**config.mk**
```make
export PLATFORM = asap7
export DESIGN_NAME = sc_reggeneral_multilane
export DESIGN_NICKNAME = d
export VERILOG_FILES = /design/src/rtl/sc_reggeneral_multilane.sv
export SDC_FILE = /design/constraint.sdc
export NUM_CORES = 1
export LEC_CHECK = 0
export ABC_CLOCK_PERIOD_IN_PS = 625
export BUFFER_PORTS_ARGS = -buffer_cell BUFx3_ASAP7_75t_R
export CORE_ASPECT_RATIO = 1.75
export CORE_MARGIN = 1
export CORE_UTILIZATION = 35
export CORNER = WC
export DETAILED_ROUTE_END_ITERATION = 6
export GPL_ROUTABILITY_DRIVEN = 0
export PLACE_DENSITY_LB_ADDON = 0.05
export SLEW_MARGIN = 10
export SYNTH_ARGS = -nofsm -noshare
export SYNTH_HDL_FRONTEND = slang
export SYNTH_SLANG_ARGS = --single-unit
```
**constraint.sdc**
```tcl
# times in ps, capacitances in fF
create_clock -name SC_RegMULTI_CLOCK_50 -period 625 [get_ports SC_RegMULTI_CLOCK_50]
set_input_delay 156.25 -clock SC_RegMULTI_CLOCK_50 [delete_from_list [all_inputs] [get_ports SC_RegMULTI_CLOCK_50]]
set_output_delay 156.25 -clock SC_RegMULTI_CLOCK_50 [all_outputs]
set_load 0.5 [all_outputs]
```
**src/rtl/sc_reggeneral_multilane.sv**
```systemverilog
// Multi-lane general-purpose register: synchronous clear, full parallel load,
// single-lane load, logical shifts, rotates, increment and decrement.
// Status flags report the last bit shifted out, the last carry/borrow,
// a zero indication and a one-cycle "value changed" pulse.
module sc_reggeneral_multilane #(
    parameter int LANE_WIDTH    = 4,
    parameter int LANES         = 2,
    parameter int LANESEL_WIDTH = 1
) (
    input  logic                          SC_RegMULTI_CLOCK_50,
    input  logic                          SC_RegMULTI_RESET_InHigh,
    input  logic                          SC_RegMULTI_clear_InLow,
    input  logic                          SC_RegMULTI_load_InLow,
    input  logic                          SC_RegMULTI_laneload_InLow,
    input  logic [LANESEL_WIDTH-1:0]      SC_RegMULTI_lanesel_InBUS,
    input  logic [2:0]                    SC_RegMULTI_mode_InBUS,
    input  logic                          SC_RegMULTI_serial_In,
    input  logic [LANE_WIDTH*LANES-1:0]   SC_RegMULTI_data_InBUS,
    input  logic [LANE_WIDTH-1:0]         SC_RegMULTI_lane_InBUS,
    output logic [LANE_WIDTH*LANES-1:0]   SC_RegMULTI_data_OutBUS,
    output logic                          SC_RegMULTI_serial_Out,
    output logic                          SC_RegMULTI_carry_Out,
    output logic                          SC_RegMULTI_zero_Out,
    output logic                          SC_RegMULTI_changed_Out
);

    localparam int DW = LANE_WIDTH * LANES;

    localparam logic [2:0] MODE_HOLD0 = 3'b000;
    localparam logic [2:0] MODE_SHL   = 3'b001;
    localparam logic [2:0] MODE_SHR   = 3'b010;
    localparam logic [2:0] MODE_ROL   = 3'b011;
    localparam logic [2:0] MODE_ROR   = 3'b100;
    localparam logic [2:0] MODE_INC   = 3'b101;
    localparam logic [2:0] MODE_DEC   = 3'b110;
    localparam logic [2:0] MODE_HOLD7 = 3'b111;

    logic [DW-1:0] reg_q, reg_d;
    logic          serial_q, serial_d;
    logic          carry_q, carry_d;
    logic          changed_q, changed_d;

    // Arithmetic results carry one extra bit so the wrap shows up as bit DW.
    logic [DW:0]   inc_full;
    logic [DW:0]   dec_full;
    logic [31:0]   lanesel_ext;

    assign inc_full    = {1'b0, reg_q} + (DW+1)'(1);
    assign dec_full    = {1'b0, reg_q} - (DW+1)'(1);
    assign lanesel_ext = 32'(SC_RegMULTI_lanesel_InBUS);

    // Next-state selection in priority order: clear, full load, lane load, mode.
    always_comb begin
        reg_d    = reg_q;
        serial_d = serial_q;
        carry_d  = carry_q;
        if (!SC_RegMULTI_clear_InLow) begin
            reg_d    = '0;
            serial_d = 1'b0;
            carry_d  = 1'b0;
        end else if (!SC_RegMULTI_load_InLow) begin
            reg_d = SC_RegMULTI_data_InBUS;
        end else if (!SC_RegMULTI_laneload_InLow) begin
            // An out-of-range lane index matches no lane, so the register holds.
            for (int l = 0; l < LANES; l++) begin
                if (lanesel_ext == 32'(l)) begin
                    reg_d[l*LANE_WIDTH +: LANE_WIDTH] = SC_RegMULTI_lane_InBUS;
                end
            end
        end else begin
            case (SC_RegMULTI_mode_InBUS)
                MODE_SHL: begin
                    reg_d    = {reg_q[DW-2:0], SC_RegMULTI_serial_In};
                    serial_d = reg_q[DW-1];
                end
                MODE_SHR: begin
                    reg_d    = {SC_RegMULTI_serial_In, reg_q[DW-1:1]};
                    serial_d = reg_q[0];
                end
                MODE_ROL: begin
                    reg_d    = {reg_q[DW-2:0], reg_q[DW-1]};
                    serial_d = reg_q[DW-1];
                end
                MODE_ROR: begin
                    reg_d    = {reg_q[0], reg_q[DW-1:1]};
                    serial_d = reg_q[0];
                end
                MODE_INC: begin
                    reg_d   = inc_full[DW-1:0];
                    carry_d = inc_full[DW];
                end
                MODE_DEC: begin
                    reg_d   = dec_full[DW-1:0];
                    carry_d = dec_full[DW];
                end
                MODE_HOLD0, MODE_HOLD7: begin
                    reg_d = reg_q;
                end
                default: begin
                    reg_d = reg_q;
                end
            endcase
        end
        changed_d = (reg_d != reg_q);
    end

    // State register; reset clears everything without waiting for a clock.
    always_ff @(posedge SC_RegMULTI_CLOCK_50 or posedge SC_RegMULTI_RESET_InHigh) begin
        if (SC_RegMULTI_RESET_InHigh) begin
            reg_q     <= '0;
            serial_q  <= 1'b0;
            carry_q   <= 1'b0;
            changed_q <= 1'b0;
        end else begin
            reg_q     <= reg_d;
            serial_q  <= serial_d;
            carry_q   <= carry_d;
            changed_q <= changed_d;
        end
    end

    assign SC_RegMULTI_data_OutBUS = reg_q;
    assign SC_RegMULTI_serial_Out  = serial_q;
    assign SC_RegMULTI_carry_Out   = carry_q;
    assign SC_RegMULTI_changed_Out = changed_q;
    assign SC_RegMULTI_zero_Out    = (reg_q == '0);

endmodule

```
==> results.md, run 1 <==
- Area leader, netlist: DFFASRHQNx1
- Largest net degree at the start of global routing: 19
- Most frequent cells in the layout: BUFx3, INVx1, AND2x2, AND3x1
- Endpoints failing setup: 0
- Post-synthesis sequential area ratio: between 10 and 15%
- Maximum clock frequency: 1640 MHz
- Lkg Pwr: 0.356 uW
- CP endpoint kind: output pin
- Headroom to the max-slew limit: 49.6%
- Final worst-path cycle share: between 90 and 100%
- GRT Util Overall: 8.69%
- Worst min path class: primary input to flop
- CTS sink cnt: 11
- Number of instances in the placed design: 386
- Non-Filler Instances: 390
- Dpl hpwl: 723 um
- Via count: 2,703
- Syn Area/Cell: 0.112 um^2
- DR top layer: M5
- Top area cells in the synthesized netlist: DFFASRHQNx1, AND2x2, AND3x1
- Via density: 6.93
- Worst-skew pair later-pin latency: 70 ps
- Drt pass-1 iters: 4
- RSZ-0062 raised after global routing: false
- Reg2Reg Launch Point: SC_RegMULTI_data_OutBUS[1]$_DFF_PP0_
- Final Skew: 2.74 ps
- Max-cap violations: 0
- Final hold violation count: 0
- CTS resizes: 0
- Util after Layout: 42.8%
- Fin Setup TNS: 0 ps
- Synth Instances: 264
- Vias in the first global route: 2,501
- M2 wire length: ~290 um
- Unique masters post-synth: 36
- Global-route wire length before repair: 1.33 mm
- Crit path required time: about 470 ps
- CTS tree: built
- Number of port buffers: 33
- Syn Std Cell Area: slightly below 30 um^2
- Status: complete, no violations
- Ports: 34
- Wirelength per Cell: roughly 2.3 um
- CP Class: flop to output pin
- CP Launch Type: flop
- Number of routed nets with antenna violations: 0
- Clock buffer depth: 2
- Core region area: 82.1 um^2
- CTS root buf: BUFx4
- Pwr Density: around 2000 nW/um^2
- Worst vdd ir: 0.390 mV
- Slew @ Worst Pin: 161 ps
- Die Y: 14.2 um
- DR WL M4: 60 um
- Drt total wl: just under 900 um
- Critical Path Start: SC_RegMULTI_data_OutBUS[1]$_DFF_PP0_
- Synth warn: 1
- Post-synthesis async set-or-reset flop share: 100%
- Maximum fanout along the worst path: 8
- Post-synth top flop: DFFASRHQNx1
- Initial Utilization: 36.1%
- Area Overhead vs Synth: 18.6%
- CTS Hold Bufs: 0
- Commonest non-fill, non-tap cell in the layout: BUFx3
- Die area: 127 um^2
- # DRC: 0
- Fin nets: approximately 330
- FP Rows: 44
- Iteration-0 DRC Markers: 23
- Gr ovfl total: 0
- Post-DP Area: 34.8 um^2
- Pins Over Slew Limit: 0
- Num CTS Buffers: 3
- Clock Pin Slew Worst Setup and Hold Paths: between 20 and 30 ps
- WHS: 121 ps
- Synth Register Bits: 11
- Post-CTS Setup Bufs: 0
- Area share of the largest cell type after synthesis: 14.1%
- M3 wire length: 521 um
- Post-layout minimum cycle time: 610 ps
- H-tree Lvls: 1
- Antenna cells: 0
- Die W: 8.96 um
- Design area: around 35 um^2
- Min-delay src: SC_RegMULTI_data_InBUS[1]
- Layout cell share with drive strength beyond 1: 39.1%
- Arrival @ worst endpoint: 453 ps
cell families after synthesis:
| kind of cell | count (synthesis) | share of synthesized area, % |
|---|---|---|
| flip-flops | 11 | 14.1 |
| other | 1 | 0.147 |
| AND/OR/NAND/NOR | 123 | 39.1 |
| AO/OA/AOI/OAI | 75 | 33.6 |
| XOR/XNOR | 5 | 2.70 |
| buffers and inverters | 49 | 10.4 |
critical path, cell delays in order, from the launching register on:
cell	delay, ps
DFFASRHQNx1	142
AND4x1	115
AND4x1	67
AND2x2	34
BUFx3	23
state kept, by name (all words and copies together) (netlist names):
| signal | flops |
|---|---|
| SC_RegMULTI_serial_Out | 1 |
| SC_RegMULTI_changed_Out | 1 |
| SC_RegMULTI_data_OutBUS | 8 |
| SC_RegMULTI_carry_Out | 1 |
area by class of cell:
class / count / area (um^2)
tie cells: 11 / 0.481
flip-flops and latches: 11 / 4.17
fillers: 482 / 46.9
inverters: 23 / 1.01
well taps: 88 / 2.57
repair buffers: 50 / 4.21
multi-input cells: 203 / 22.4
clock buffers: 4 / 0.379
path summary, 6_finish.rpt:
| path | endpoint | slack [ps] | cells after the start |
|---|---|---|---|
| setup / recovery | SC_RegMULTI_zero_Out | 15 | 4 |
| hold / removal | SC_RegMULTI_data_OutBUS[1]$_DFF_PP0_ | 121 | 3 |
| setup reg to reg | SC_RegMULTI_changed_Out$_DFF_PP0_ | 69 | 7 |
| hold reg to reg | SC_RegMULTI_carry_Out$_DFFE_PP0P_ | 121 | 3 |
| max in group asynchronous | SC_RegMULTI_data_OutBUS[1]$_DFF_PP0_ | 471 | 2 |
| min in group asynchronous | SC_RegMULTI_data_OutBUS[0]$_DFF_PP0_ | 122 | 2 |
report_power, final:
| part | leakage (uW) | switching (uW) | total [uW] | internal (uW) |
|---|---|---|---|---|
| registers | 0.0236 | 1.83 | 14.7 | 12.8 |
| clock network | 0.00589 | 6.32 | 14.3 | 7.95 |
| logic | 0.327 | 21.6 | 41.6 | 19.6 |
| total | 0.356 | 29.8 | 70.5 | 40.4 |
Yosys cell counts (all sizes together) (2+ instances only):
| cell type | count |
|---|---|
| AO21 | 14 |
| OA211 | 11 |
| XNOR2 | 4 |
| BUF | 26 |
| NOR2 | 16 |
| AND3 | 22 |
| DFFASRHQN | 11 |
| OR2 | 5 |
| NAND3 | 4 |
| OR3 | 13 |
| AO32 | 2 |
| AOI221 | 2 |
| OA31 | 4 |
| OR4 | 8 |
| NOR3 | 2 |
| NAND2 | 15 |
| AND2 | 23 |
| INV | 23 |
| AO31 | 4 |
| AOI211 | 5 |
| AOI21 | 6 |
| OA21 | 9 |
| OR5 | 3 |
| AND4 | 11 |
| OAI21 | 6 |
| AO221 | 7 |
routing by layer:
| metal | vias to the layer above | track usage [%] |
|---|---|---|
| M7 | - | 0 |
| M6 | 0 | 0 |
| M5 | 0 | 1.78 |
| M4 | 21 | 1.39 |
| M3 | 149 | 21.3 |
| M2 | 1508 | 16.6 |
| M1 | 1025 | - |
stage by stage:
stage,worst slack (ps),power (uW)
after floorplan,74.9,47.2
after global placement,36.6,56.6
after global routing,10.3,73.0
after CTS,20.4,70.3
final,15.3,70.5
after detailed placement,36.1,56.4
(Power assumes the default switching activity.)
==> run 2: changes to the inputs <==
CORE_ASPECT_RATIO = 1.25   (was 1.75)
==> results.md, run 2 (synthesis results as in run 1) <==
- CP Class: flop to output pin
- Vias in the first global route: around 2.4k
- CTS root buf: BUFx2
- Number of port buffers: 33
- Maximum clock frequency: 1710 MHz
- Drt pass-1 iters: 3
- Min-delay src: SC_RegMULTI_carry_Out$_DFFE_PP0P_
- Most frequent cells in the layout: BUFx3, INVx1, AND2x2, AND3x1, BUFx2
- Commonest non-fill, non-tap cell in the layout: BUFx3
- Drt total wl: 830 um
- H-tree Lvls: 1
- FP Rows: 37
- Lkg Pwr: approximately 0.35 uW
- Die Y: 12.3 um
- CTS sink cnt: 11
- Pins Over Slew Limit: 0
- # DRC: 0
- Iteration-0 DRC Markers: 60
- Post-layout minimum cycle time: roughly 600 ps
- Largest net degree at the start of global routing: 19
- GRT Util Overall: under 10%
- Core region area: 82.0 um^2
- Maximum fanout along the worst path: 8
- Headroom to the max-slew limit: 50.9%
- Max-cap violations: 0
- Arrival @ worst endpoint: 430 ps
- Die W: 10.2 um
- Wirelength per Cell: between 2 and 2.5 um
- CTS resizes: 0
- Global-route wire length before repair: about 1.3 mm
- Clock Pin Slew Worst Setup and Hold Paths: between 40 and 50 ps
- Largest register FFs: 8
- Antenna cells: 0
- Clock buffer depth: 2
- RSZ-0062 raised after global routing: false
- Worst vdd ir: roughly 0.37 mV
- Crit path required time: 469 ps
- Number of routed nets with antenna violations: 0
- CTS tree: built
- Via density: 6.98
- Status: complete, no violations
- Slew @ Worst Pin: 157 ps
- Final Skew: about 7 ps
- CP endpoint kind: output pin
- Util after Layout: approximately 42%
- CP Launch Type: flop
- CTS Hold Bufs: 0
- Critical Path Start: SC_RegMULTI_data_OutBUS[0]$_DFF_PP0_
- Worst-skew pair later-pin latency: 64 ps
- Fin nets: between 300 and 400
- Area Overhead vs Synth: 16.8%
- Final worst-path cycle share: 93.8%
- Ports: 34
- Layout cell share with drive strength beyond 1: 38.7%
- Initial Utilization: between 30% and 40%
- Worst min path class: flop to flop
- Fin Setup TNS: 0 ps
- Post-CTS Setup Bufs: 0
- Endpoints failing setup: 0
- Via count: 2,610
- Num CTS Buffers: 3
- Reg2Reg Launch Point: SC_RegMULTI_data_OutBUS[1]$_DFF_PP0_
- Pwr Density: between 2000 and 2500 nW/um^2
- Die area: ~130 um^2
- Final hold violation count: 0
- Dpl hpwl: 671 um
- Gr ovfl total: 0
[run 2: changes by cell type in the layout (fill, tap and decap cells not counted)]
cell	delta
BUFx4	-3
BUFx3	-1
BUFx10	+1
BUFx2	+1
[run 2: critical path, cell delays in order, from the launching register on]
cell	delay, ps
DFFASRHQNx1	134
AND4x1	111
AND4x1	63
AND2x2	33
BUFx3	23
[run 2: area by class of cell]
class	instances	area, um^2
tie	11	0.481
inverter	23	1.01
sequential	11	4.17
fill	474	47.3
timing repair buffer	48	4.05
tap	74	2.16
multi-input combinational	203	22.4
clock buffer	4	0.423
[run 2: where the power goes]
group	internal (uW)	total [uW]	switching [uW]
combinational	19.3	40.9	21.2
sequential	12.8	14.5	1.65
clock	9.06	15.5	6.40
total	41.2	70.8	29.3
[run 2: path summary, 6_finish.rpt]
check	endpoint	slack, ps	cells past startpoint
min	SC_RegMULTI_carry_Out$_DFFE_PP0P_	121	3
max reg2reg	SC_RegMULTI_changed_Out$_DFF_PP0_	74	7
max in group asynchronous	SC_RegMULTI_data_OutBUS[5]$_DFF_PP0_	464	2
min in group asynchronous	SC_RegMULTI_data_OutBUS[0]$_DFF_PP0_	121	2
min reg2reg	SC_RegMULTI_carry_Out$_DFFE_PP0P_	121	3
max	SC_RegMULTI_zero_Out	39	4
[run 2: through the flow]
step,area [um^2],std cells,hold WS (ps),setup slack (ps),total power [uW]
global route,34.7,374,123,27.5,73.2
CTS,34.7,374,122,40.7,70.7
finish,34.7,374,121,38.5,70.8
floorplan,30.1,274,119,74.9,47.2
global placement,34.2,370,121,39.1,55.8
detailed placement,34.2,370,122,38.3,55.8
[run 2: routing by layer]
| metal | track usage, % | wire, um | vias up |
|---|---|---|---|
| M1 | - | - | 1021 |
| M2 | 18.1 | 321 | 1450 |
| M3 | 17.5 | 432 | 115 |
| M4 | 1.50 | 51 | 24 |
| M5 | 2.13 | 24 | 0 |
| M6 | 0 | 0 | 0 |
| M7 | 0 | 0 | - |
==> run 3: changes to the inputs <==
CORE_UTILIZATION = 59   (was 35)
==> results.md, run 3 (synthesis results as in run 1) <==
- CP endpoint kind: output pin
- Min-delay src: SC_RegMULTI_carry_Out$_DFFE_PP0P_
- Commonest non-fill, non-tap cell in the layout: BUFx3
- Die area: 82.8 um^2
- Headroom to the max-slew limit: 51.8%
- Crit path max-delay family: simple AND/OR/NAND/NOR gates
- Layout cell share with drive strength beyond 1: 38.3%
- Endpoints failing setup: 0
- Slowest CP cell: DFFASRHQNx1
- Via density: roughly 7.4
- Worst Hold End: SC_RegMULTI_carry_Out$_DFFE_PP0P_
- Global-route wire length before repair: 1.11 mm
- Crit path top cell by count: AND4x1
- Maximum clock frequency: approximately 1700 MHz
- Max-cap violations: 0
- Gr ovfl total: 0
- Post-layout minimum cycle time: between 600 and 700 ps
- Maximum fanout along the worst path: 12
- CP cell instances: AND4x1 -> AND4x1 -> AND2x2 -> BUFx3
- Wirelength per Cell: between 1.5 and 2 um
- CP Class: flop to output pin
- Core region area: 49.0 um^2
- Status: complete, no violations
- Die W: roughly 8.3 um
- Final worst-path cycle share: between 90% and 100%
- CP Depth: 4
- Ports: 34
- Crit path required time: ~470 ps
- CP Launch Type: flop
- Fillers: 306
- Drt pass-1 iters: 3
- Largest register FFs: 8
- Fin nets: roughly 320
- Arrival @ worst endpoint: 444 ps
- CTS root buf: BUFx2
- # DRC: 0
- CTS Hold Bufs: 0
- H-tree Lvls: 1
- Fin Setup TNS: 0 ps
- Pins Over Slew Limit: 0
- Worst reg-to-reg setup slack: 72 ps
- Slew @ Worst Pin: 154 ps
- Lkg Pwr: 0.347 uW
- Final Skew: 4.85 ps
- WHS: 120 ps
- Die Y: 9.93 um
- Clock Pin Slew Worst Setup and Hold Paths: around 32 ps
- Initial Utilization: 60.5%
- Antenna cells: 0
- Number of routed nets with antenna violations: 0
- Reg2Reg Launch Point: SC_RegMULTI_data_OutBUS[0]$_DFF_PP0_
- R2r endpoint: SC_RegMULTI_changed_Out$_DFF_PP0_
- Largest net degree at the start of global routing: 19
- Clock buffer depth: 2
- Num CTS Buffers: 3
- Vias in the first global route: 2,399
- WP buf/inv: 1
- Drt total wl: approximately 700 um
- Via count: 2,649
- Pwr Density: 1930 nW/um^2
- Iteration-0 DRC Markers: 27
- CTS sink cnt: 11
- Post-CTS Setup Bufs: 0
- Final hold violation count: 0
- Worst hold stages: 3
- FP Rows: 29
- Most frequent cells in the layout: BUFx3, INVx1, AND2x2, AND3x1, BUFx2
- R2R cell count: 7
- GRT Util Overall: 10.6%
- CTS tree: built
- CP max stage delay: 151 ps
- CTS resizes: 0
- Worst-skew pair later-pin latency: ~60 ps
- Number of port buffers: 33
- Area Overhead vs Synth: 14.1%
- Worst min path class: flop to flop
- RSZ-0062 raised after global routing: false
- Dpl hpwl: 563 um
- Worst vdd ir: 0.487 mV
-- run 3: changes by cell type in the layout (fill, tap and decap cells not counted), sizes merged --
cell / before / now
BUF: 52 / 50
-- run 3: worst min-delay path: stages, from the launching register on --
cell and delay (ps):
DFFASRHQNx1 80, INVx1 16, AO21x1 27, AND3x1 23
-- run 3: worst max-delay path by stage --
stage                                                    to                                  from  slack [ps]
after floorplan           SC_RegMULTI_changed_Out$_DFF_PP0_             SC_RegMULTI_mode_InBUS[2]          75
after global placement    SC_RegMULTI_changed_Out$_DFF_PP0_             SC_RegMULTI_mode_InBUS[0]          34
after detailed placement  SC_RegMULTI_changed_Out$_DFF_PP0_             SC_RegMULTI_mode_InBUS[0]          29
after CTS                              SC_RegMULTI_zero_Out  SC_RegMULTI_data_OutBUS[0]$_DFF_PP0_          27
after global routing                   SC_RegMULTI_zero_Out  SC_RegMULTI_data_OutBUS[0]$_DFF_PP0_          14
final                                  SC_RegMULTI_zero_Out  SC_RegMULTI_data_OutBUS[0]$_DFF_PP0_          24
-- run 3: layout make-up --
type	count	area (um^2)	share of cell area, %
multi-input cells	203	22.4	66.1
flip-flops and latches	11	4.17	12.3
repair buffers	46	3.83	11.3
well taps	58	1.69	5.00
inverters	23	1.01	2.97
tie cells	11	0.481	1.42
clock buffers	4	0.292	0.862
-- run 3: metrics by stage --
step	std cells	setup WS [ps]	instance area (um^2)	utilization, %	total power [uW]
after global routing	356	13.8	33.8	69.0	67.4
after detailed placement	352	29.2	33.5	68.4	54.5
final	356	24.3	33.8	69.0	65.2
after global placement	352	33.9	33.5	68.4	54.4
after floorplan	274	74.9	30.1	-	47.2
after CTS	356	27.5	33.8	69.0	64.9
-- run 3: where the power goes --
group	switching, uW	total (uW)	internal [uW]	leakage [uW]
registers	1.85	14.7	12.8	0.0236
logic	20.4	39.9	19.1	0.320
clock network	5.62	10.7	5.04	0.00377
-- run 3: per-layer routing --
metal	GRT usage (%)	wire, um	vias up
M1	-	-	1017
M2	22.4	227	1418
M3	23.5	375	193
M4	2.25	84	21
M5	2.48	13	0
M6	0	0	0
M7	0	0	-
